The PDK used here is ASAP7 with modified .lib files: the timing, capacitance and power values were changed, while the .lef, .gds and wire RC files are unchanged. All results below are for the modified .lib, and differ from what the original PDK gives.

## src/rtl/pll0_clkgen.sv

```systemverilog
// rtl/pll0_clkgen.sv - PLL0 stand-in: reference lock detector plus phase-aligned clock dividers
//
// Samples the reference clock clkin1 in the clk_tb domain, measures its period
// and declares lock after LOCK_CNT consecutive in-tolerance periods. While locked,
// three registered divided clocks of clk_tb are produced with coincident first edges.
//
// Ports:
//   clk_tb    in   system clock, all logic on its rising edge
//   rst_n     in   asynchronous active-low reset
//   grs_n     in   global reset, active-low, combined with rst_n
//   clkin1    in   reference clock, asynchronous to clk_tb
//   clkout0   out  clk_tb / DIV0
//   clkout1   out  clk_tb / DIV1
//   clkout2   out  clk_tb / DIV2
//   pll_lock  out  registered lock indication, qualifies clkout0..2
module pll0_clkgen #(
    parameter int unsigned REF_PERIOD = 10,
    parameter int unsigned TOL        = 1,
    parameter int unsigned LOCK_CNT   = 8,
    parameter int unsigned TIMEOUT    = 20,
    parameter int unsigned DIV0       = 4,
    parameter int unsigned DIV1       = 5,
    parameter int unsigned DIV2       = 10
) (
    input  logic clk_tb,
    input  logic rst_n,
    input  logic grs_n,
    input  logic clkin1,
    output logic clkout0,
    output logic clkout1,
    output logic clkout2,
    output logic pll_lock
);

    localparam logic [16:0] MEAS_LO    = 17'(REF_PERIOD - TOL);
    localparam logic [16:0] MEAS_HI    = 17'(REF_PERIOD + TOL);
    localparam logic [15:0] TIMEOUT_C  = 16'(TIMEOUT);
    localparam logic [15:0] LOCK_CNT_C = 16'(LOCK_CNT);

    localparam logic [7:0] LAST0 = 8'(DIV0 - 1);
    localparam logic [7:0] LAST1 = 8'(DIV1 - 1);
    localparam logic [7:0] LAST2 = 8'(DIV2 - 1);
    // ceil(DIV/2): odd divisors spend the extra cycle high
    localparam logic [7:0] HALF0 = 8'((DIV0 + 1) / 2);
    localparam logic [7:0] HALF1 = 8'((DIV1 + 1) / 2);
    localparam logic [7:0] HALF2 = 8'((DIV2 + 1) / 2);

    typedef enum logic {
        UNLOCKED = 1'b0,
        LOCKED   = 1'b1
    } state_e;

    // Either reset source clears the whole block asynchronously
    logic arst_n;
    assign arst_n = rst_n & grs_n;

    logic        sync1_q;
    logic        sync2_q;
    logic        sync3_q;
    logic        ref_rise_q;
    logic [15:0] per_cnt_q;
    logic        seen_q;
    logic [15:0] good_cnt_q;
    state_e      state_q;
    logic        lock_q;

    logic [7:0]  cnt0_q;
    logic [7:0]  cnt1_q;
    logic [7:0]  cnt2_q;
    logic        clkout0_q;
    logic        clkout1_q;
    logic        clkout2_q;

    // Measured period is the count since the previous edge plus the edge cycle itself
    logic [16:0] meas;
    logic        meas_valid;
    logic        good_period;

    assign meas        = {1'b0, per_cnt_q} + 17'd1;
    assign meas_valid  = ref_rise_q & seen_q;
    assign good_period = (meas >= MEAS_LO) && (meas <= MEAS_HI);

    always_ff @(posedge clk_tb or negedge arst_n) begin
        if (!arst_n) begin
            sync1_q    <= 1'b0;
            sync2_q    <= 1'b0;
            sync3_q    <= 1'b0;
            ref_rise_q <= 1'b0;
            per_cnt_q  <= 16'd0;
            seen_q     <= 1'b0;
            good_cnt_q <= 16'd0;
            state_q    <= UNLOCKED;
            lock_q     <= 1'b0;
        end else begin
            sync1_q    <= clkin1;
            sync2_q    <= sync1_q;
            sync3_q    <= sync2_q;
            ref_rise_q <= sync2_q & ~sync3_q;

            if (ref_rise_q) begin
                per_cnt_q <= 16'd0;
            end else if (per_cnt_q != 16'hFFFF) begin
                per_cnt_q <= per_cnt_q + 16'd1;
            end

            // The first edge only opens a measurement window
            if (ref_rise_q) begin
                seen_q <= 1'b1;
            end

            case (state_q)
                UNLOCKED: begin
                    if (meas_valid) begin
                        if (!good_period) begin
                            good_cnt_q <= 16'd0;
                        end else if (good_cnt_q + 16'd1 == LOCK_CNT_C) begin
                            good_cnt_q <= 16'd0;
                            state_q    <= LOCKED;
                            lock_q     <= 1'b1;
                        end else begin
                            good_cnt_q <= good_cnt_q + 16'd1;
                        end
                    end
                end
                LOCKED: begin
                    if (meas_valid && !good_period) begin
                        good_cnt_q <= 16'd0;
                        state_q    <= UNLOCKED;
                        lock_q     <= 1'b0;
                    end else if (!ref_rise_q && per_cnt_q == TIMEOUT_C) begin
                        // Reference lost: the next edge restarts measurement from scratch
                        good_cnt_q <= 16'd0;
                        seen_q     <= 1'b0;
                        state_q    <= UNLOCKED;
                        lock_q     <= 1'b0;
                    end
                end
                default: begin
                    state_q <= UNLOCKED;
                    lock_q  <= 1'b0;
                end
            endcase
        end
    end

    // Dividers idle at zero while unlocked so all three start together on lock
    always_ff @(posedge clk_tb or negedge arst_n) begin
        if (!arst_n) begin
            cnt0_q    <= 8'd0;
            cnt1_q    <= 8'd0;
            cnt2_q    <= 8'd0;
            clkout0_q <= 1'b0;
            clkout1_q <= 1'b0;
            clkout2_q <= 1'b0;
        end else if (!lock_q) begin
            cnt0_q    <= 8'd0;
            cnt1_q    <= 8'd0;
            cnt2_q    <= 8'd0;
            clkout0_q <= 1'b0;
            clkout1_q <= 1'b0;
            clkout2_q <= 1'b0;
        end else begin
            clkout0_q <= (cnt0_q < HALF0);
            clkout1_q <= (cnt1_q < HALF1);
            clkout2_q <= (cnt2_q < HALF2);
            cnt0_q    <= (cnt0_q == LAST0) ? 8'd0 : cnt0_q + 8'd1;
            cnt1_q    <= (cnt1_q == LAST1) ? 8'd0 : cnt1_q + 8'd1;
            cnt2_q    <= (cnt2_q == LAST2) ? 8'd0 : cnt2_q + 8'd1;
        end
    end

    assign clkout0  = clkout0_q;
    assign clkout1  = clkout1_q;
    assign clkout2  = clkout2_q;
    assign pll_lock = lock_q;

endmodule

```

## config.mk

```make
export PLATFORM = asap7
export DESIGN_NAME = pll0_clkgen
export DESIGN_NICKNAME = d
export VERILOG_FILES = /design/src/rtl/pll0_clkgen.sv
export SDC_FILE = /design/constraint.sdc
export NUM_CORES = 1
export LEC_CHECK = 0
export ABC_AREA = 1
export BUFFER_PORTS_ARGS = -buffer_cell BUFx2_ASAP7_75t_R
export CAP_MARGIN = 20
export CORE_UTILIZATION = 45
export CORNER = WC
export DETAILED_ROUTE_END_ITERATION = 6
export HOLD_SLACK_MARGIN = 3.0
export SLEW_MARGIN = 40
export SYNTH_ARGS = -nofsm -noshare
export SYNTH_HDL_FRONTEND = slang
export SYNTH_SLANG_ARGS = --single-unit
export WC_NLDM_LIB_FILES = /design/modified/asap7sc7p5t_AO_RVT_SS_nldm_211120.lib /design/modified/asap7sc7p5t_INVBUF_RVT_SS_nldm_220122.lib /design/modified/asap7sc7p5t_OA_RVT_SS_nldm_211120.lib /design/modified/asap7sc7p5t_SIMPLE_RVT_SS_nldm_211120.lib /design/modified/asap7sc7p5t_SEQ_RVT_SS_nldm_220123.lib
```

## constraint.sdc

```tcl
# times in ps, capacitances in fF
create_clock -name clk_tb -period 900 [get_ports clk_tb]
set_input_delay 135 -clock clk_tb [delete_from_list [all_inputs] [get_ports clk_tb]]
set_output_delay 135 -clock clk_tb [all_outputs]
set_load 5 [all_outputs]
```

## asap7_excerpts/config.mk

```make
# Some lines of asap7/config.mk
# The design's config.mk overrides what is set with ?=.
export DONT_USE_CELLS          = *x1p*_ASAP7* *xp*_ASAP7*
export DONT_USE_CELLS          += SDF* ICG*
export IO_PLACER_H             ?= M4
export IO_PLACER_V             ?= M5
export PLACE_DENSITY ?= 0.60
export MIN_ROUTING_LAYER       ?= M2
export MIN_CLK_ROUTING_LAYER   ?= M4
export MAX_ROUTING_LAYER       ?= M7
```

## asap7_excerpts/tech.lef

```lef
# Some lines of asap7/lef/asap7_tech_1x_201209.lef
LAYER M2
  TYPE ROUTING ;
  DIRECTION HORIZONTAL ;
  WIDTH 0.018 ;
  PITCH 0.045 0.036 ;
END M2
LAYER M3
  TYPE ROUTING ;
  DIRECTION VERTICAL ;
  PITCH 0.036 ;
  WIDTH 0.018 ;
END M3
LAYER M4
  TYPE ROUTING ;
  DIRECTION HORIZONTAL ;
  PITCH 0.048 ;
  WIDTH 0.024 ;
END M4
LAYER M5
  TYPE ROUTING ;
  DIRECTION VERTICAL ;
  PITCH 0.048 ;
  WIDTH 0.024 ;
END M5
LAYER M6
  TYPE ROUTING ;
  DIRECTION HORIZONTAL ;
  PITCH 0.064 ;
  WIDTH 0.032 ;
END M6
LAYER M7
  TYPE ROUTING ;
  DIRECTION VERTICAL ;
  PITCH 0.064 ;
  WIDTH 0.032 ;
  TYPE ROUTING ;
  DIRECTION VERTICAL ;
END M7
# Some lines of asap7/lef/asap7sc7p5t_28_R_1x_220121a.lef
SITE asap7sc7p5t
  CLASS CORE ;
  SIZE 0.054 BY 0.270 ;
END asap7sc7p5t
```

## asap7_excerpts/setRC.tcl

```tcl
# Some lines of asap7/setRC.tcl
# Resistance in kohm and capacitance in fF, per um of wire. Final timing uses extracted values instead.
set_layer_rc -layer M2 -resistance 4.62311E-02 -capacitance 1.84542E-01
set_layer_rc -layer M3 -resistance 3.63251E-02 -capacitance 1.53955E-01
set_layer_rc -layer M4 -resistance 2.03083E-02 -capacitance 1.89434E-01
set_layer_rc -layer M5 -resistance 1.93005E-02 -capacitance 1.71593E-01
set_layer_rc -layer M6 -resistance 1.18619E-02 -capacitance 1.76146E-01
set_layer_rc -layer M7 -resistance 1.25311E-02 -capacitance 1.47030E-01
set_wire_rc -signal -resistance 3.23151E-02 -capacitance 1.73323E-01
set_wire_rc -clock -resistance 5.13971E-02 -capacitance 1.44549E-01
```

## asap7_excerpts/modified/cells.lib

```liberty
/* modified .lib: these are not the original PDK's values */
/* Excerpt of the modified library that the flow read. Cells: for some kinds of gate, the type with
   the most total area after synthesis of the first run. Some cells of the worst setup path after
   synthesis of the first run are included. Delay tables are given for some arcs of that path, cut
   to the rows and columns near its slews and loads. The other tables are samples, cut to their
   first index points. All files have the units and conditions of the first. Everything else is left
   out. */
/* /design/modified/asap7sc7p5t_AO_RVT_SS_nldm_211120.lib (modified) */
library (asap7sc7p5t_AO_RVT_SS_nldm_211120) {
  delay_model : table_lookup;
  capacitive_load_unit (1,ff);
  leakage_power_unit : "1pW";
  time_unit : "1ps";
  voltage_unit : "1V";
  nom_voltage : 0.63;
  lu_table_template (delay_template_7x7_x1) {
    variable_1 : input_net_transition;
    variable_2 : total_output_net_capacitance;
  }
  power_lut_template (power_template_7x7_x1) {
    variable_1 : input_transition_time;
    variable_2 : total_output_net_capacitance;
  }
  cell (AOI21x1_ASAP7_75t_R) {
    area : 0.11664;
    leakage_power () {
      value : 2713.15;
    }
    pin (Y) {
      direction : output;
      function : "(!A1 * !B) + (!A2 * !B)";
      timing () {
        related_pin : "A1";
        timing_sense : negative_unate;
        timing_type : combinational;
        cell_rise (delay_template_7x7_x1) {
          index_1 ("10, 20, 40");
          index_2 ("0.36, 0.72, 1.44");
          values ( \
            "12.3071, 14.6098, 19.0753", \
            "14.3996, 16.8148, 21.3038", \
            "17.0543, 20.0348, 25.2974" \
          );
        }
      }
      internal_power () {
        related_pin : "B";
        when : "(!A1 * !A2)";
        rise_power (power_template_7x7_x1) {
          index_1 ("5, 10");
          index_2 ("0.36, 0.72, 1.44");
          values ( \
            "0.150489, 0.152332, 0.154124", \
            "0.147896, 0.148873, 0.151409" \
          );
        }
      }
    }
    pin (A1) {
      direction : input;
      capacitance : 0.947094;
    }
    pin (A2) {
      direction : input;
      capacitance : 0.814524;
    }
    pin (B) {
      direction : input;
      capacitance : 0.981042;
    }
  }
}
/* /design/modified/asap7sc7p5t_INVBUF_RVT_SS_nldm_220122.lib (modified) */
library (asap7sc7p5t_INVBUF_RVT_SS_nldm_211120) {
  lu_table_template (delay_template_7x7_x1) {
    variable_1 : input_net_transition;
    variable_2 : total_output_net_capacitance;
  }
  cell (BUFx12f_ASAP7_75t_R) {
    area : 0.26244;
    pin (Y) {
      direction : output;
      function : "A";
      timing () {
        related_pin : "A";
        timing_sense : positive_unate;
        timing_type : combinational;
        cell_rise (delay_template_7x7_x1) {
          index_1 ("10, 20, 40");
          index_2 ("5.76, 11.52");
          values ( \
            "36.057, 42.2802", \
            "41.8043, 47.987", \
            "52.061, 58.3009" \
          );
        }
      }
    }
    pin (A) {
      direction : input;
      capacitance : 2.8938;
    }
  }
  cell (BUFx2_ASAP7_75t_R) {
    area : 0.0729;
    leakage_power () {
      value : 2847.71;
    }
    pin (Y) {
      direction : output;
      function : "A";
    }
    pin (A) {
      direction : input;
      capacitance : 0.673645;
    }
  }
  cell (INVx1_ASAP7_75t_R) {
    area : 0.04374;
    leakage_power () {
      value : 883.947;
    }
    pin (Y) {
      direction : output;
      function : "!A";
    }
    pin (A) {
      direction : input;
      capacitance : 0.515102;
    }
  }
  cell (INVx6_ASAP7_75t_R) {
    area : 0.11664;
    pin (Y) {
      direction : output;
      function : "!A";
      timing () {
        related_pin : "A";
        timing_sense : negative_unate;
        timing_type : combinational;
        cell_fall (delay_template_7x7_x1) {
          index_1 ("20, 40");
          index_2 ("5.76, 11.52, 23.04");
          values ( \
            "17.941, 24.1522, 35.8971", \
            "24.3381, 32.8221, 45.6765" \
          );
        }
      }
    }
    pin (A) {
      direction : input;
      capacitance : 2.8764;
    }
  }
}
/* /design/modified/asap7sc7p5t_OA_RVT_SS_nldm_211120.lib (modified) */
library (asap7sc7p5t_OA_RVT_SS_nldm_211120) {
  lu_table_template (delay_template_7x7_x1) {
    variable_1 : input_net_transition;
    variable_2 : total_output_net_capacitance;
  }
  cell (OAI21x1_ASAP7_75t_R) {
    area : 0.11664;
    leakage_power () {
      value : 2825.63;
    }
    pin (Y) {
      direction : output;
      function : "(!A1 * !A2) + (!B)";
      timing () {
        related_pin : "A1";
        timing_sense : negative_unate;
        timing_type : combinational;
        cell_rise (delay_template_7x7_x1) {
          index_1 ("5, 10, 20");
          index_2 ("0.72, 1.44");
          values ( \
            "16.0188, 20.9756", \
            "17.5143, 22.4475", \
            "20.7213, 25.6669" \
          );
        }
      }
    }
    pin (A1) {
      direction : input;
      capacitance : 1.26474;
    }
    pin (A2) {
      direction : input;
      capacitance : 1.07547;
    }
    pin (B) {
      direction : input;
      capacitance : 1.4361;
    }
  }
}
/* /design/modified/asap7sc7p5t_SIMPLE_RVT_SS_nldm_211120.lib (modified) */
library (asap7sc7p5t_SIMPLE_RVT_SS_nldm_211120) {
  lu_table_template (delay_template_7x7_x1) {
    variable_1 : input_net_transition;
    variable_2 : total_output_net_capacitance;
  }
  power_lut_template (power_template_7x7_x1) {
    variable_1 : input_transition_time;
    variable_2 : total_output_net_capacitance;
  }
  cell (AND3x1_ASAP7_75t_R) {
    area : 0.08748;
    leakage_power () {
      value : 1945.06;
    }
    pin (Y) {
      direction : output;
      function : "(A * B * C)";
      timing () {
        related_pin : "A";
        timing_sense : positive_unate;
        timing_type : combinational;
        cell_rise (delay_template_7x7_x1) {
          index_1 ("10, 20, 40");
          index_2 ("0.72, 1.44, 2.88");
          values ( \
            "30.562, 35.8879, 45.2088", \
            "33.1102, 38.4517, 47.7661", \
            "38.443, 43.7677, 53.0747" \
          );
        }
      }
    }
    pin (A) {
      direction : input;
      capacitance : 0.526721;
    }
    pin (B) {
      direction : input;
      capacitance : 0.490688;
    }
    pin (C) {
      direction : input;
      capacitance : 0.489929;
    }
  }
  cell (NAND2x1_ASAP7_75t_R) {
    area : 0.08748;
    leakage_power () {
      value : 1183.08;
    }
    pin (Y) {
      direction : output;
      function : "(!A) + (!B)";
      timing () {
        related_pin : "A";
        timing_sense : negative_unate;
        timing_type : combinational;
        cell_rise (delay_template_7x7_x1) {
          index_1 ("10, 20, 40");
          index_2 ("0.72, 1.44");
          values ( \
            "14.9114, 19.2082", \
            "18.0868, 22.3575", \
            "24.0721, 28.9632" \
          );
        }
      }
      internal_power () {
        related_pin : "B";
        rise_power (power_template_7x7_x1) {
          index_1 ("5, 10");
          index_2 ("0.72, 1.44, 2.88");
          values ( \
            "0.176511, 0.182032, 0.186048", \
            "0.169261, 0.176174, 0.180962" \
          );
        }
      }
    }
    pin (A) {
      direction : input;
      capacitance : 1.05438;
    }
    pin (B) {
      direction : input;
      capacitance : 1.05387;
    }
  }
  cell (NOR2x1_ASAP7_75t_R) {
    area : 0.08748;
    leakage_power () {
      value : 2258.73;
    }
    pin (Y) {
      direction : output;
      function : "(!A * !B)";
    }
    pin (A) {
      direction : input;
      capacitance : 1.07183;
    }
    pin (B) {
      direction : input;
      capacitance : 1.08945;
    }
  }
  cell (NOR2x2_ASAP7_75t_R) {
    area : 0.1458;
    pin (Y) {
      direction : output;
      function : "(!A * !B)";
      timing () {
        related_pin : "B";
        timing_sense : negative_unate;
        timing_type : combinational;
        cell_rise (delay_template_7x7_x1) {
          index_1 ("80, 160");
          index_2 ("2.88, 5.76");
          values ( \
            "47.5142, 66.3126", \
            "59.3, 84.5663" \
          );
        }
      }
    }
    pin (A) {
      direction : input;
      capacitance : 2.06355;
    }
    pin (B) {
      direction : input;
      capacitance : 2.19703;
    }
  }
  cell (OR3x1_ASAP7_75t_R) {
    area : 0.08748;
    leakage_power () {
      value : 2595.76;
    }
    pin (Y) {
      direction : output;
      function : "(A) + (B) + (C)";
      timing () {
        related_pin : "A";
        timing_sense : positive_unate;
        timing_type : combinational;
        cell_rise (delay_template_7x7_x1) {
          index_1 ("5, 10");
          index_2 ("0.72, 1.44, 2.88");
          values ( \
            "24.0635, 30.1596, 41.8411", \
            "26.245, 32.3711, 44.1076" \
          );
        }
      }
    }
    pin (A) {
      direction : input;
      capacitance : 0.527212;
    }
    pin (B) {
      direction : input;
      capacitance : 0.490467;
    }
    pin (C) {
      direction : input;
      capacitance : 0.490967;
    }
  }
  cell (TIEHIx1_ASAP7_75t_R) {
    area : 0.04374;
    leakage_power () {
      value : 2.22318;
    }
    pin (H) {
      direction : output;
      function : "1";
    }
  }
  cell (XOR2x2_ASAP7_75t_R) {
    area : 0.16038;
    leakage_power () {
      value : 3587.77;
    }
    pin (Y) {
      direction : output;
      function : "(A * !B) + (!A * B)";
      timing () {
        related_pin : "A";
        timing_sense : positive_unate;
        timing_type : combinational;
        when : "!B";
        cell_rise (delay_template_7x7_x1) {
          index_1 ("5, 10, 20");
          index_2 ("1.44, 2.88, 5.76");
          values ( \
            "45.0313, 53.3546, 67.6956", \
            "47.0169, 55.3224, 69.6533", \
            "50.4374, 58.7427, 73.0505" \
          );
        }
      }
    }
    pin (A) {
      direction : input;
      capacitance : 0.83031;
    }
    pin (B) {
      direction : input;
      capacitance : 0.883133;
    }
  }
}
/* /design/modified/asap7sc7p5t_SEQ_RVT_SS_nldm_220123.lib (modified) */
library (asap7sc7p5t_SEQ_RVT_SS_nldm_220123) {
  lu_table_template (delay_template_7x7) {
    variable_1 : input_net_transition;
    variable_2 : total_output_net_capacitance;
  }
  power_lut_template (passive_power_template_7x1) {
    variable_1 : input_transition_time;
  }
  cell (DFFASRHQNx1_ASAP7_75t_R) {
    area : 0.37908;
    leakage_power () {
      value : 8289.09;
    }
    pin (QN) {
      direction : output;
      function : "IQN";
      timing () {
        related_pin : "CLK";
        timing_sense : non_unate;
        timing_type : rising_edge;
        cell_fall (delay_template_7x7) {
          index_1 ("5, 10");
          index_2 ("2.88, 5.76, 11.52");
          values ( \
            "118.439, 141.866, 179.105", \
            "120.555, 143.966, 181.246" \
          );
        }
      }
    }
    pin (CLK) {
      direction : input;
      capacitance : 0.386244;
      internal_power () {
        when : "(!D * !RESETN * !SETN * !QN)";
        rise_power (passive_power_template_7x1) {
          index_1 ("5, 10, 20");
          values ( \
            "0.225004, 0.223338, 0.220698" \
          );
        }
      }
    }
    pin (D) {
      direction : input;
      capacitance : 0.469752;
    }
    pin (RESETN) {
      direction : input;
      capacitance : 0.626582;
    }
    pin (SETN) {
      direction : input;
      capacitance : 0.913505;
    }
    ff (IQN,IQNN) {
      clear : "!SETN";
      clocked_on : "CLK";
      next_state : "!D";
      preset : "!RESETN";
    }
  }
}
```

# results with the modified .lib
[Word-level counts from Yosys, hierarchy flattened]
Index checks and enable logic that the tools add are counted.
Storage, ports and cells
  register bits after elaboration: 66
  bits of input ports: 4
  output and inout bits: 4
Operators by class
  $add $sub $neg: 6
  magnitude comparators: 5
  eq/ne operators: 10
  multiplexer cells: 33
  bitwise operators: 5
  reduce and logical (&&, ||, !) cells: 8
Operator list (count)
  $mux W16: 7
  $mux W8: 6
  $add A16 B1 Y16 const B: 2
  $pmux W16 S2: 1
  $add A8 B1 Y8 const B: 3
  $add A16 B1 Y17 const B: 1
  $ge A17 B4 Y1 const B: 1
  $le A17 B4 Y1 const B: 1
  $mux W1: 17
  $eq A16 B4 Y1 const B: 1
  $eq A16 B5 Y1 const B: 1
  $lt A8 B2 Y1 const B: 2
  $ne A16 B16 Y1 const B: 1
  $eq A8 B2 Y1 const B: 1
  $eq A8 B3 Y1 const B: 1
  $eq A8 B4 Y1 const B: 1
  $lt A8 B3 Y1 const B: 1
  $ne A2 B2 Y1 const B: 3
  $pmux W1 S2: 2
  $reduce_and A4 Y1: 1
  $and A1 B1 Y1: 3
  $logic_and A1 B1 Y1: 3
  $ne A3 B1 Y1 const B: 1
  $logic_not A1 Y1: 2
  other kinds (3): 4

[Depth between registers and ports, before layout]
Gate-level depths: netlist of the first run.
  word-level depth: 7
  depth in mapped cells: 13

[Least setup slack after synthesis of the first run]
No wires, ideal clock.
  path type: reg-to-reg
  start: register per_cnt_q[4]
  end: register good_cnt_q[0]
  data arrival time: 549.5 ps
  required time: 858.8 ps
  slack: 309.2 ps
  cell stages (with the launch flop): 13
  clock period less this slack: 590.8 ps
  cells stage by stage: DFFASRHQNx1 -> NOR2x2 -> AND2x2 -> NAND2x2 -> INVx2 -> NAND2x1 -> NAND2x1 -> AND3x1 -> AO31x2 -> AND2x4 -> BUFx12f -> INVx6 -> AOI21x1
Between the ends
  cells in the longest elaborated chain, start to end: 7
  elaborated cells on any way between the ends: 14
RTL lines
  start, declared: line 61  | logic [15:0] per_cnt_q;
  start signal, assigned: line 103  | per_cnt_q <= per_cnt_q + 16'd1;
  $add A16 B1 Y17: line 79  | assign meas = {1'b0, per_cnt_q} + 17'd1;
  $ge A17 B4 Y1 or $le A17 B4 Y1 (tied branches): line 81  | assign good_period = (meas >= MEAS_LO) && (meas <= MEAS_HI);
  $logic_and A1 B1 Y1: line 81
  $logic_not A1 Y1: line 126  | if (meas_valid && !good_period) begin
  $logic_and A1 B1 Y1: line 126
  $mux W16 or $ne A3 B1 Y1 (tied branches)
  $pmux W16 S2 or $reduce_and A2 Y1 (tied branches)
  end signal, assigned: line 121  | good_cnt_q <= good_cnt_q + 16'd1;
  end, declared: line 63  | logic [15:0] good_cnt_q;
Several ways; a longest one is shown, not always the timed one. The select of a mux whose other input is x is not followed.
A chain may end at the register's enable or synchronous reset.

[Final worst setup path of the first run]
  start: register per_cnt_q[5]
  end: register good_cnt_q[3]
The elaborated chain is that of the path after synthesis.

[Use of the excerpt's cells after synthesis of the first run]
Instances and area
  DFFASRHQNx1: count 66, total area 25.019 µm²
  NAND2x1: count 73, total area 6.386 µm²
  AOI21x1: count 37, total area 4.316 µm²
  AND3x1: count 45, total area 3.937 µm²
  INVx1: count 65, total area 2.843 µm²
  NOR2x1: count 25, total area 2.187 µm²
  OAI21x1: count 17, total area 1.983 µm²
  NOR2x2: count 4, total area 0.583 µm²
  XOR2x2: count 3, total area 0.481 µm²
  BUFx2: count 5, total area 0.364 µm²
  OR3x1: count 4, total area 0.350 µm²
  BUFx12f: count 1, total area 0.262 µm²
  INVx6: count 1, total area 0.117 µm²
  TIEHIx1: count 1, total area 0.044 µm²
  other types (20): count 133, total area 15.426 µm²
  total: count 480, total area 64.298 µm²

[Cell delays on the worst setup path before layout of the first run]
No wires, ideal clock.
Start of the path
  path type: reg-to-reg
  clock arrival at the launching flip-flop: 0.0 ps
Arc by arc
  DFFASRHQNx1: timing arc CLK to QN, edges rise to fall, slew at the input 0.0 ps, fanout 4, load 5.99 fF, arc delay 141.2 ps
  NOR2x2: timing arc B to Y, edges fall to rise, slew at the input 101.5 ps, fanout 5, load 3.54 fF, arc delay 55.4 ps
  AND2x2: timing arc A to Y, edges rise to rise, slew at the input 74.6 ps, fanout 1, load 2.18 fF, arc delay 42.5 ps
  NAND2x2: timing arc B to Y, edges rise to fall, slew at the input 23.0 ps, fanout 5, load 5.36 fF, arc delay 21.4 ps
  INVx2: timing arc A to Y, edges fall to rise, slew at the input 28.8 ps, fanout 2, load 2.11 fF, arc delay 24.0 ps
  NAND2x1: timing arc A to Y, edges rise to fall, slew at the input 28.2 ps, fanout 2, load 2.05 fF, arc delay 20.2 ps
  NAND2x1: timing arc A to Y, edges fall to rise, slew at the input 23.7 ps, fanout 2, load 1.34 fF, arc delay 23.0 ps
  AND3x1: timing arc A to Y, edges rise to rise, slew at the input 29.7 ps, fanout 2, load 1.35 fF, arc delay 40.4 ps
  AO31x2: timing arc A3 to Y, edges rise to rise, slew at the input 26.3 ps, fanout 10, load 8.37 fF, arc delay 55.5 ps
  AND2x4: timing arc B to Y, edges rise to rise, slew at the input 62.2 ps, fanout 1, load 2.89 fF, arc delay 38.9 ps
  BUFx12f: timing arc A to Y, edges rise to rise, slew at the input 18.8 ps, fanout 8, load 10.25 fF, arc delay 45.9 ps
  INVx6: timing arc A to Y, edges rise to fall, slew at the input 30.9 ps, fanout 9, load 8.52 fF, arc delay 25.0 ps
  AOI21x1: timing arc A1 to Y, edges fall to rise, slew at the input 26.8 ps, fanout 1, load 0.47 fF, arc delay 16.1 ps
End of the path
  data arrival time: 549.5 ps
  required time: 858.8 ps
  slack: 309.2 ps

# results with the modified .lib
==> metrics.csv, run 1 <==
stage,metric,value,unit
floorplan,std cell rows,43,
floorplan,die area,195,um^2
timing,Worst Skew,13.9,ps
critical_path,critical path class,flip-flop to flip-flop,
timing,f_max,1390,MHz
route,initial drt markers,88,
synthesis,"Seq/Total Area, Yosys",38.9,%
timing,"Slew Viols, Final",0,
place,post-detail-place hpwl,840,um
route,drt total wl,1100,um
synthesis,area of the mapped netlist,64.3,um^2
final_layout,Area growth syn-to-layout,12.2,%
final_layout,Reg area,25.0,um^2
global_route,first-pass GRT wire length,1840,um
timing,Slew HR,46.8,%
timing,Final Cycle Share,80.1,%
critical_path,R2R cell count,11,
synthesis,cells after synthesis,480,
place,I/O Buffers,7,
clock_tree,Root Driver,BUFx4,
run,max-cap violations,0,
route,ANT nets after route,0,
synthesis,"Avg Cell Area, Syn",0.134,um^2
critical_path,CP max FO,5,
synthesis,Synth cell types,34,
final_layout,diode count,0,
floorplan,die outline width,14.0,um
clock_tree,post-CTS sizing,0,
route,via count,4284,
clock_tree,setup bufs post-CTS,0,
final_layout,multi-input logic area,34.9,um^2
place,Placer Congestion,0.519,
final_layout,filler instances,732,
synthesis,synth warn,1,
timing,min cycle time layout,721,ps
clock_tree,H-Tree Level Count,3,
timing,slew at the pin closest to its max-slew limit,170,ps
global_route,vias in the first global route,4040,
clock_tree,clk sinks,66,
power_and_ir_drop,Leakage,1.08,uW
clock_tree,clk slew on worst S/H paths,50,ps
global_route,total global routing overflow,0,
clock_tree,hold_buf cts,3,
power_and_ir_drop,Power Total,127,uW
run_status,status,"finished, final reports clean",
min_path,hold path depth,2,
synthesis,Async SR Flop Fraction,100,%
timing,Fin. Hold Viols,0,
final_layout,Total Nets Final,570,
route,first drt pass iteration count,3,
power_and_ir_drop,maximum VDD drop,0.000725,V
route,drt drc,0,
timing,RSZ-0062 raised after global routing,false,
clock_tree,Skew-Pair Late Insertion Delay,164,ps
timing,Setup Viol. Count Final,0,
route,Avg WL per Cell,1.67,um
floorplan,Core Area,138,um^2
global_route,gr usage total,7.27,%
min_path,hold crit path type,input pin to flip-flop,
clock_tree,CTS Buf Count,9,
global_route,maximum number of pins on one net before global-route repair,26,
floorplan,initial core utilization,46.6,%
critical_path,Critical Path AT,851,ps
synthesis,Synth Flop Type,DFFASRHQNx1,
clock_tree,CTS Buffer Depth,2,
final_layout,ratio of cells with drive above 1 in the final layout,18.7,%
route,drt via density,6.52,
critical_path,Critical Path Start Type,flip-flop,
timing,TNS Setup,0,ps
synthesis,synthesis-stage register bit count,66,
critical_path,Crit. End Element,flip-flop,
floorplan,io pins,8,
critical_path,"Req. time, crit path",1030,ps
clock_tree,CTS tree,built,
power_and_ir_drop,pwr/cell area,1750,nW/um^2
floorplan,Die H,14.0,um
## critical path, cell delays in order, from the launching register on
cell and delay [ps]:
DFFASRHQNx1 151, NOR2x1 78, AND2x2 50, NAND2x2 32
OAI21x1 25, NAND2x1 33, AND3x1 43, AND4x1 79
BUFx3 88, BUFx3 71, NAND3x1 18, AOI21x1 18
## power breakdown
part	switching (uW)	internal [uW]
Sequential	5.00	47.6
Clock	24.0	21.3
Combinational	18.0	9.66
Total	47.0	78.5
## registers in the layout, indices dropped and copies added, names as in the netlist, 8 cells and up
register,count
good_cnt_q,16
per_cnt_q,16
cnt0_q,8
cnt1_q,8
cnt2_q,8
## final cells by class
class,instances,area share [%]
multi-input combinational,332,48.4
sequential,66,34.7
inverter,71,4.55
tie,66,4.00
tap,86,3.48
timing repair buffer,20,2.57
clock buffer,12,1.96
clock inverter,4,0.384
## cells in the final DEF (no fill, tap or decap), types with 2 or more instances in the layout
master       synthesis  layout
AND2x2              34      34
AND2x4               5       5
AND3x1              45      45
AND3x2               2       2
AND4x1              13      13
AND5x1               4       4
AO21x1              16      16
AO31x2               2       2
AOI211x1             4       4
AOI21x1             37      37
AOI22x1              7       7
BUFx10               0       2
BUFx2                5      11
BUFx3                2       6
BUFx4                0       9
BUFx8                0       2
DFFASRHQNx1         66      66
INVx1               65      66
INVx2                4       5
NAND2x1             73      73
NAND2x2              3       3
NAND3x1             21      21
NOR2x1              25      25
NOR2x2               4       4
OA21x2              10      10
OAI21x1             17      17
OR3x1                4       4
TIEHIx1              1      66
XOR2x2               3       3
## through the flow
step | utilization [%] | setup WS, ps | area (um^2) | hold WS, ps | cells
after floorplan | - | 309 | 67.1 | 78.7 | 545
after global placement | 50.2 | 268 | 69.3 | 80.7 | 630
after detailed placement | 50.8 | 185 | 70.1 | 80.1 | 636
after CTS | 52.2 | 177 | 72.0 | 12.5 | 655
after global routing | 52.3 | 155 | 72.1 | 3.76 | 657
final | 52.3 | 179 | 72.1 | 20.4 | 657
## worst paths after layout
check / start / endpoint / slack [ps]
min in group asynchronous: grs_n / per_cnt_q[1]$_DFFE_PN0P_ / 31
max in group asynchronous: rst_n / good_cnt_q[0]$_DFFE_PN0P_ / 593
worst max-delay path: per_cnt_q[5]$_DFFE_PN0P_ / good_cnt_q[3]$_DFFE_PN0P_ / 179
worst min register to register: sync1_q$_DFF_PN0_ / sync2_q$_DFF_PN0_ / 80
worst max register to register: per_cnt_q[5]$_DFFE_PN0P_ / good_cnt_q[3]$_DFFE_PN0P_ / 179
worst min-delay path: clkin1 / sync1_q$_DFF_PN0_ / 20
## layer usage
layer  up-vias  global-route usage (%)  wire length [um]
M7           -                       0                 0
M6           0                       0                 0
M4          17                    1.82                55
M1        1685                       -                 -
M2        2462                    16.2               447
M3         120                    15.2               572
M5           0                    2.22                19
## Yosys cell counts (2+ instances only)
master / instances / area [um^2]
AO21x1: 16 / 1.40
AO31x2: 2 / 0.467
NOR2x2: 4 / 0.583
OAI21x1: 17 / 1.98
OR3x1: 4 / 0.350
AOI21x1: 37 / 4.32
NAND2x1: 73 / 6.39
INVx2: 4 / 0.233
AND5x1: 4 / 0.467
NAND3x1: 21 / 3.37
NAND2x2: 3 / 0.437
AND4x1: 13 / 1.33
OA21x2: 10 / 1.02
AOI22x1: 7 / 1.02
XOR2x2: 3 / 0.481
AND3x2: 2 / 0.204
BUFx3: 2 / 0.175
BUFx2: 5 / 0.365
NOR2x1: 25 / 2.19
AND3x1: 45 / 3.94
AOI211x1: 4 / 0.700
DFFASRHQNx1: 66 / 25.0
INVx1: 65 / 2.84
AND2x2: 34 / 2.97
AND2x4: 5 / 0.729
## cells by family after synthesis
kind of cell | share of synthesized area, %
compound gates | 17.1
flops | 38.9
xor+xnor | 0.998
other cells | 0.0680
simple gates | 36.1
buf+inv | 6.73
No activity file was read; power rests on OpenSTA's default activity.
==> run 2, diff against run 1 <==
--- a/config.mk
+++ b/config.mk
@@ -5,13 +5,14 @@
 export SDC_FILE = /design/constraint.sdc
 export NUM_CORES = 1
 export LEC_CHECK = 0
-export ABC_AREA = 1
+export ABC_AREA = 0
 export BUFFER_PORTS_ARGS = -buffer_cell BUFx2_ASAP7_75t_R
 export CAP_MARGIN = 20
 export CORE_UTILIZATION = 45
 export CORNER = WC
 export DETAILED_ROUTE_END_ITERATION = 6
 export HOLD_SLACK_MARGIN = 3.0
+export PLACE_DENSITY = 0.65
 export SLEW_MARGIN = 40
 export SYNTH_ARGS = -nofsm -noshare
 export SYNTH_HDL_FRONTEND = slang
==> constraint.sdc (replaced) <==
# times in ps, capacitances in fF
create_clock -name clk_tb -period 660 [get_ports clk_tb]
set_input_delay 99 -clock clk_tb [delete_from_list [all_inputs] [get_ports clk_tb]]
set_output_delay 99 -clock clk_tb [all_outputs]
set_load 5 [all_outputs]
# results with the modified .lib
==> run 2 against run 1 <==
The run now ends with setup timing unresolved. Sequential share of layout area rose by 3.9 points. Utilization up 3.0 points. Critical path depth shrank 3. Flip-flop and latch count is the same. Critical endpoint unchanged.
==> metrics.csv, run 2 <==
stage,metric,value,unit,change
run_status,status,"finished, violations left",,
run_status,failing checks,setup timing,,
min_path,worst hold path endpoint,sync1_q$_DFF_PN0_,,
synthesis,"Avg Cell Area, Syn",0.150,um^2,+12%
min_path,hold crit path type,input pin to flip-flop,,
critical_path,Critical path buffers and inverters,1,,-1
critical_path,R2R cell count,8,,-3
timing,min cycle time layout,690,ps,-30.8 ps
synthesis,synth warn,1,,unchanged
synthesis,synthesis-stage register bit count,66,,unchanged
timing,Setup Viol. Count Final,17,,+17
synthesis,Synth cell types,31,,-8.8%
place,post-detail-place hpwl,647,um,-23%
clock_tree,H-Tree Level Count,3,,unchanged
power_and_ir_drop,maximum VDD drop,0.00100,V,+38%
critical_path,Critical Path Start Type,flip-flop,,
run,max-cap violations,0,,unchanged
final_layout,Area growth syn-to-layout,21.6,%,
route,drt total wl,882,um,-20%
synthesis,"Seq/Total Area, Yosys",46.9,%,+8.0 points
synthesis,Async SR Flop Fraction,100,%,unchanged
route,routed length on M2,360,um,-19%
synthesis,Synth Flop Type,DFFASRHQNx1,,
timing,Fin. Hold Viols,0,,unchanged
floorplan,Die H,12.9,um,-7.7%
min_path,hold_sp,clkin1,,
route,Avg WL per Cell,1.55,um,-7.1%
route,initial drt markers,101,,+15%
synthesis,most area-consuming cells after synthesis,"DFFASRHQNx1 (47%), AND3x1 (4.3%), OR3x1 (4.3%), OA21x2 (4.2%), NAND2x1 (3.6%)",,
route,ANT nets after route,0,,unchanged
critical_path,cell repeated most along the worst path,OA211x2,,
place,Placer Congestion,0.547,,+5.5%
critical_path,r2r endpoint,good_cnt_q[3]$_DFFE_PN0P_,,
critical_path,CP max stage delay,157,ps,+6 ps
final_layout,final non-filler cell total,569,,-13%
timing,Final Cycle Share,105,%,+24 points
critical_path,Crit. End Element,flip-flop,,
clock_tree,Skew-Pair Late Insertion Delay,161,ps,-3 ps
final_layout,ratio of cells with drive above 1 in the final layout,34.6,%,+16 points
timing,"Slew Viols, Final",0,,unchanged
floorplan,std cell rows,40,,-7.0%
timing,f_max,1450,MHz,+4.5%
critical_path,cell chain of the critical path,OR5x2 > OR3x1 > AO22x1 > OA211x2 > AO21x2 > BUFx6f > OAI21x1 > OA211x2,,
global_route,gr usage total,6.83,%,-0.44 points
final_layout,Largest regs,"good_cnt_q x16, per_cnt_q x16",,
timing,Worst Skew,11.1,ps,-2.80 ps
critical_path,reg2reg setup slack,-30,ps,-209 ps
critical_path,Critical Path AT,820,ps,-32 ps
final_layout,Total Nets Final,488,,-14%
route,drt drc,0,,unchanged
route,via count,3676,,-14%
timing,Slew HR,50.2,%,+3.4 points
critical_path,Crit path max-delay family,simple AND/OR/NAND/NOR gates,,
critical_path,critical path class,flip-flop to flip-flop,,
clock_tree,Root Driver,BUFx4,,
final_layout,most frequent cells in the layout,"DFFASRHQNx1 (66), TIEHIx1 (66), BUFx2 (49)",,
route,M3 WL,459,um,-20%
place,I/O Buffers,7,,unchanged
route,routed wl M4,47,um,-15%
synthesis,area of the mapped netlist,53.3,um^2,-17%
timing,TNS Setup,-207,ps,-207 ps
critical_path,Worst path slowest cell,OR5x2,,
synthesis,top-count cell post-synth,DFFASRHQNx1,,
global_route,maximum number of pins on one net before global-route repair,24,,-7.7%
critical_path,CP max FO,8,,+3
floorplan,io pins,8,,unchanged
clock_tree,clk slew on worst S/H paths,52,ps,about the same
min_path,hold path depth,3,,+1
global_route,first-pass GRT wire length,1500,um,-19%
clock_tree,CTS Buf Count,9,,unchanged
critical_path,worst r2r src,per_cnt_q[0]$_DFFE_PN0P_,,
timing,fin worst setup slack,-30.5,ps,-209 ps
floorplan,Core Area,117,um^2,-15%
place,area after detailed placement,62.1,um^2,-11%
final_layout,diode count,0,,unchanged
synthesis,Synth top area share,46.9,%,+8.0 points
route,drt via density,6.46,,-0.92%
place,placed insts,542,,-15%
final_layout,"Design Area, Final",64.9,um^2,-10%
floorplan,initial core utilization,45.5,%,-1.1 points
critical_path,"Req. time, crit path",789,ps,-241 ps
synthesis,synth cell count leaders,"DFFASRHQNx1 (66), INVx1 (31), AND3x1 (26), OR3x1 (26)",,
floorplan,die area,166,um^2,-15%
global_route,total global routing overflow,0,,unchanged
timing,RSZ-0062 raised after global routing,true,,
clock_tree,CTS tree,built,,
power_and_ir_drop,pwr/cell area,2440,nW/um^2,+39%
synthesis,cells after synthesis,356,,-26%
route,first drt pass iteration count,3,,unchanged
floorplan,die outline width,12.9,um,-7.7%
clock_tree,CTS Buffer Depth,2,,unchanged
global_route,vias in the first global route,3437,,-15%
timing,Final Hold Slack,31.3,ps,+10.9 ps
power_and_ir_drop,Leakage,1.13,uW,+4.0%
synthesis,post-synth top area cell,DFFASRHQNx1,,
timing,slew at the pin closest to its max-slew limit,159,ps,-11.0 ps
clock_tree,clk sinks,66,,unchanged
-- run 2: worst max-delay path by stage --
stage | slack [ps] | to | startpoint | depth (start not counted)
2_1_floorplan | -83 | good_cnt_q[13]$_DFFE_PN0P_ | good_cnt_q[3]$_DFFE_PN0P_ | 9
4_1_cts | -28 | good_cnt_q[3]$_DFFE_PN0P_ | per_cnt_q[0]$_DFFE_PN0P_ | 8
3_5_place_dp | -61 | good_cnt_q[3]$_DFFE_PN0P_ | per_cnt_q[4]$_DFFE_PN0P_ | 8
3_3_place_gp | -52 | good_cnt_q[3]$_DFFE_PN0P_ | per_cnt_q[4]$_DFFE_PN0P_ | 8
6_report | -30 | good_cnt_q[3]$_DFFE_PN0P_ | per_cnt_q[0]$_DFFE_PN0P_ | 8
5_1_grt | -42 | good_cnt_q[3]$_DFFE_PN0P_ | per_cnt_q[0]$_DFFE_PN0P_ | 8
-- run 2: logic make-up (layout without fill, tap and decap cells) --
group                     Yosys count  after routing  synth area share [%]
and+or+nand+nor                   145            145                  24.9
other                               1             66                0.0820
xor gates and xnor gates           16             16                  4.81
AOI/OAI and AO/OA                  85             86                  18.9
DFF                                66             66                  46.9
buffers and inverters              43            110                  4.40
-- run 2: metal layers --
metal	part of all wire [%]	track usage [%]	vias up
M4	5.3	1.81	14
M1	-	-	1439
M5	1.7	2.12	0
M3	52	14.0	106
M6	0	0	0
M7	0	0	-
M2	41	15.4	2117
-- run 2: repair_timing --
item | in CTS | in global routing
pin swaps | 6 | 3
hold buffers | 6 | 0
endpoints found under the hold margin | 7 | 0
setup endpoints to repair | 16 | 16
setup buffers | 1 | 3
cloned | 0 | 1
gates resized for setup | 6 | 0
-- run 2: cell type report --
type | count | area [um^2]
multi-input cells | 247 | 26.3
flip-flops and latches | 66 | 25.0
tie cells | 66 | 2.89
well taps | 80 | 2.33
inverters | 31 | 1.36
clock inverters | 4 | 0.350
fillers | 636 | 52.4
repair buffers | 63 | 5.15
clock buffers | 12 | 1.50
-- run 2: report_power, final --
| part | leakage (uW) | internal, uW | switching (uW) |
|---|---|---|---|
| Combinational | 0.833 | 13.1 | 15.3 |
| Clock | 0.0473 | 31.7 | 33.6 |
| Sequential | 0.247 | 61.5 | 2.01 |
-- run 2: stage by stage --
stage / worst slack (ps) / utilization [%] / total power [uW]
2_1_floorplan: -83.2 / - / 85.4
3_3_place_gp: -51.7 / 52.5 / 92.1
3_5_place_dp: -60.7 / 52.9 / 93.2
4_1_cts: -27.7 / 55.0 / 158
5_1_grt: -42.3 / 55.3 / 165
6_report: -30.5 / 55.3 / 158
-- run 2: tightest hold or removal path, delay by kind of cell --
family	cells	cell delay, ps
buf+inv	3	127
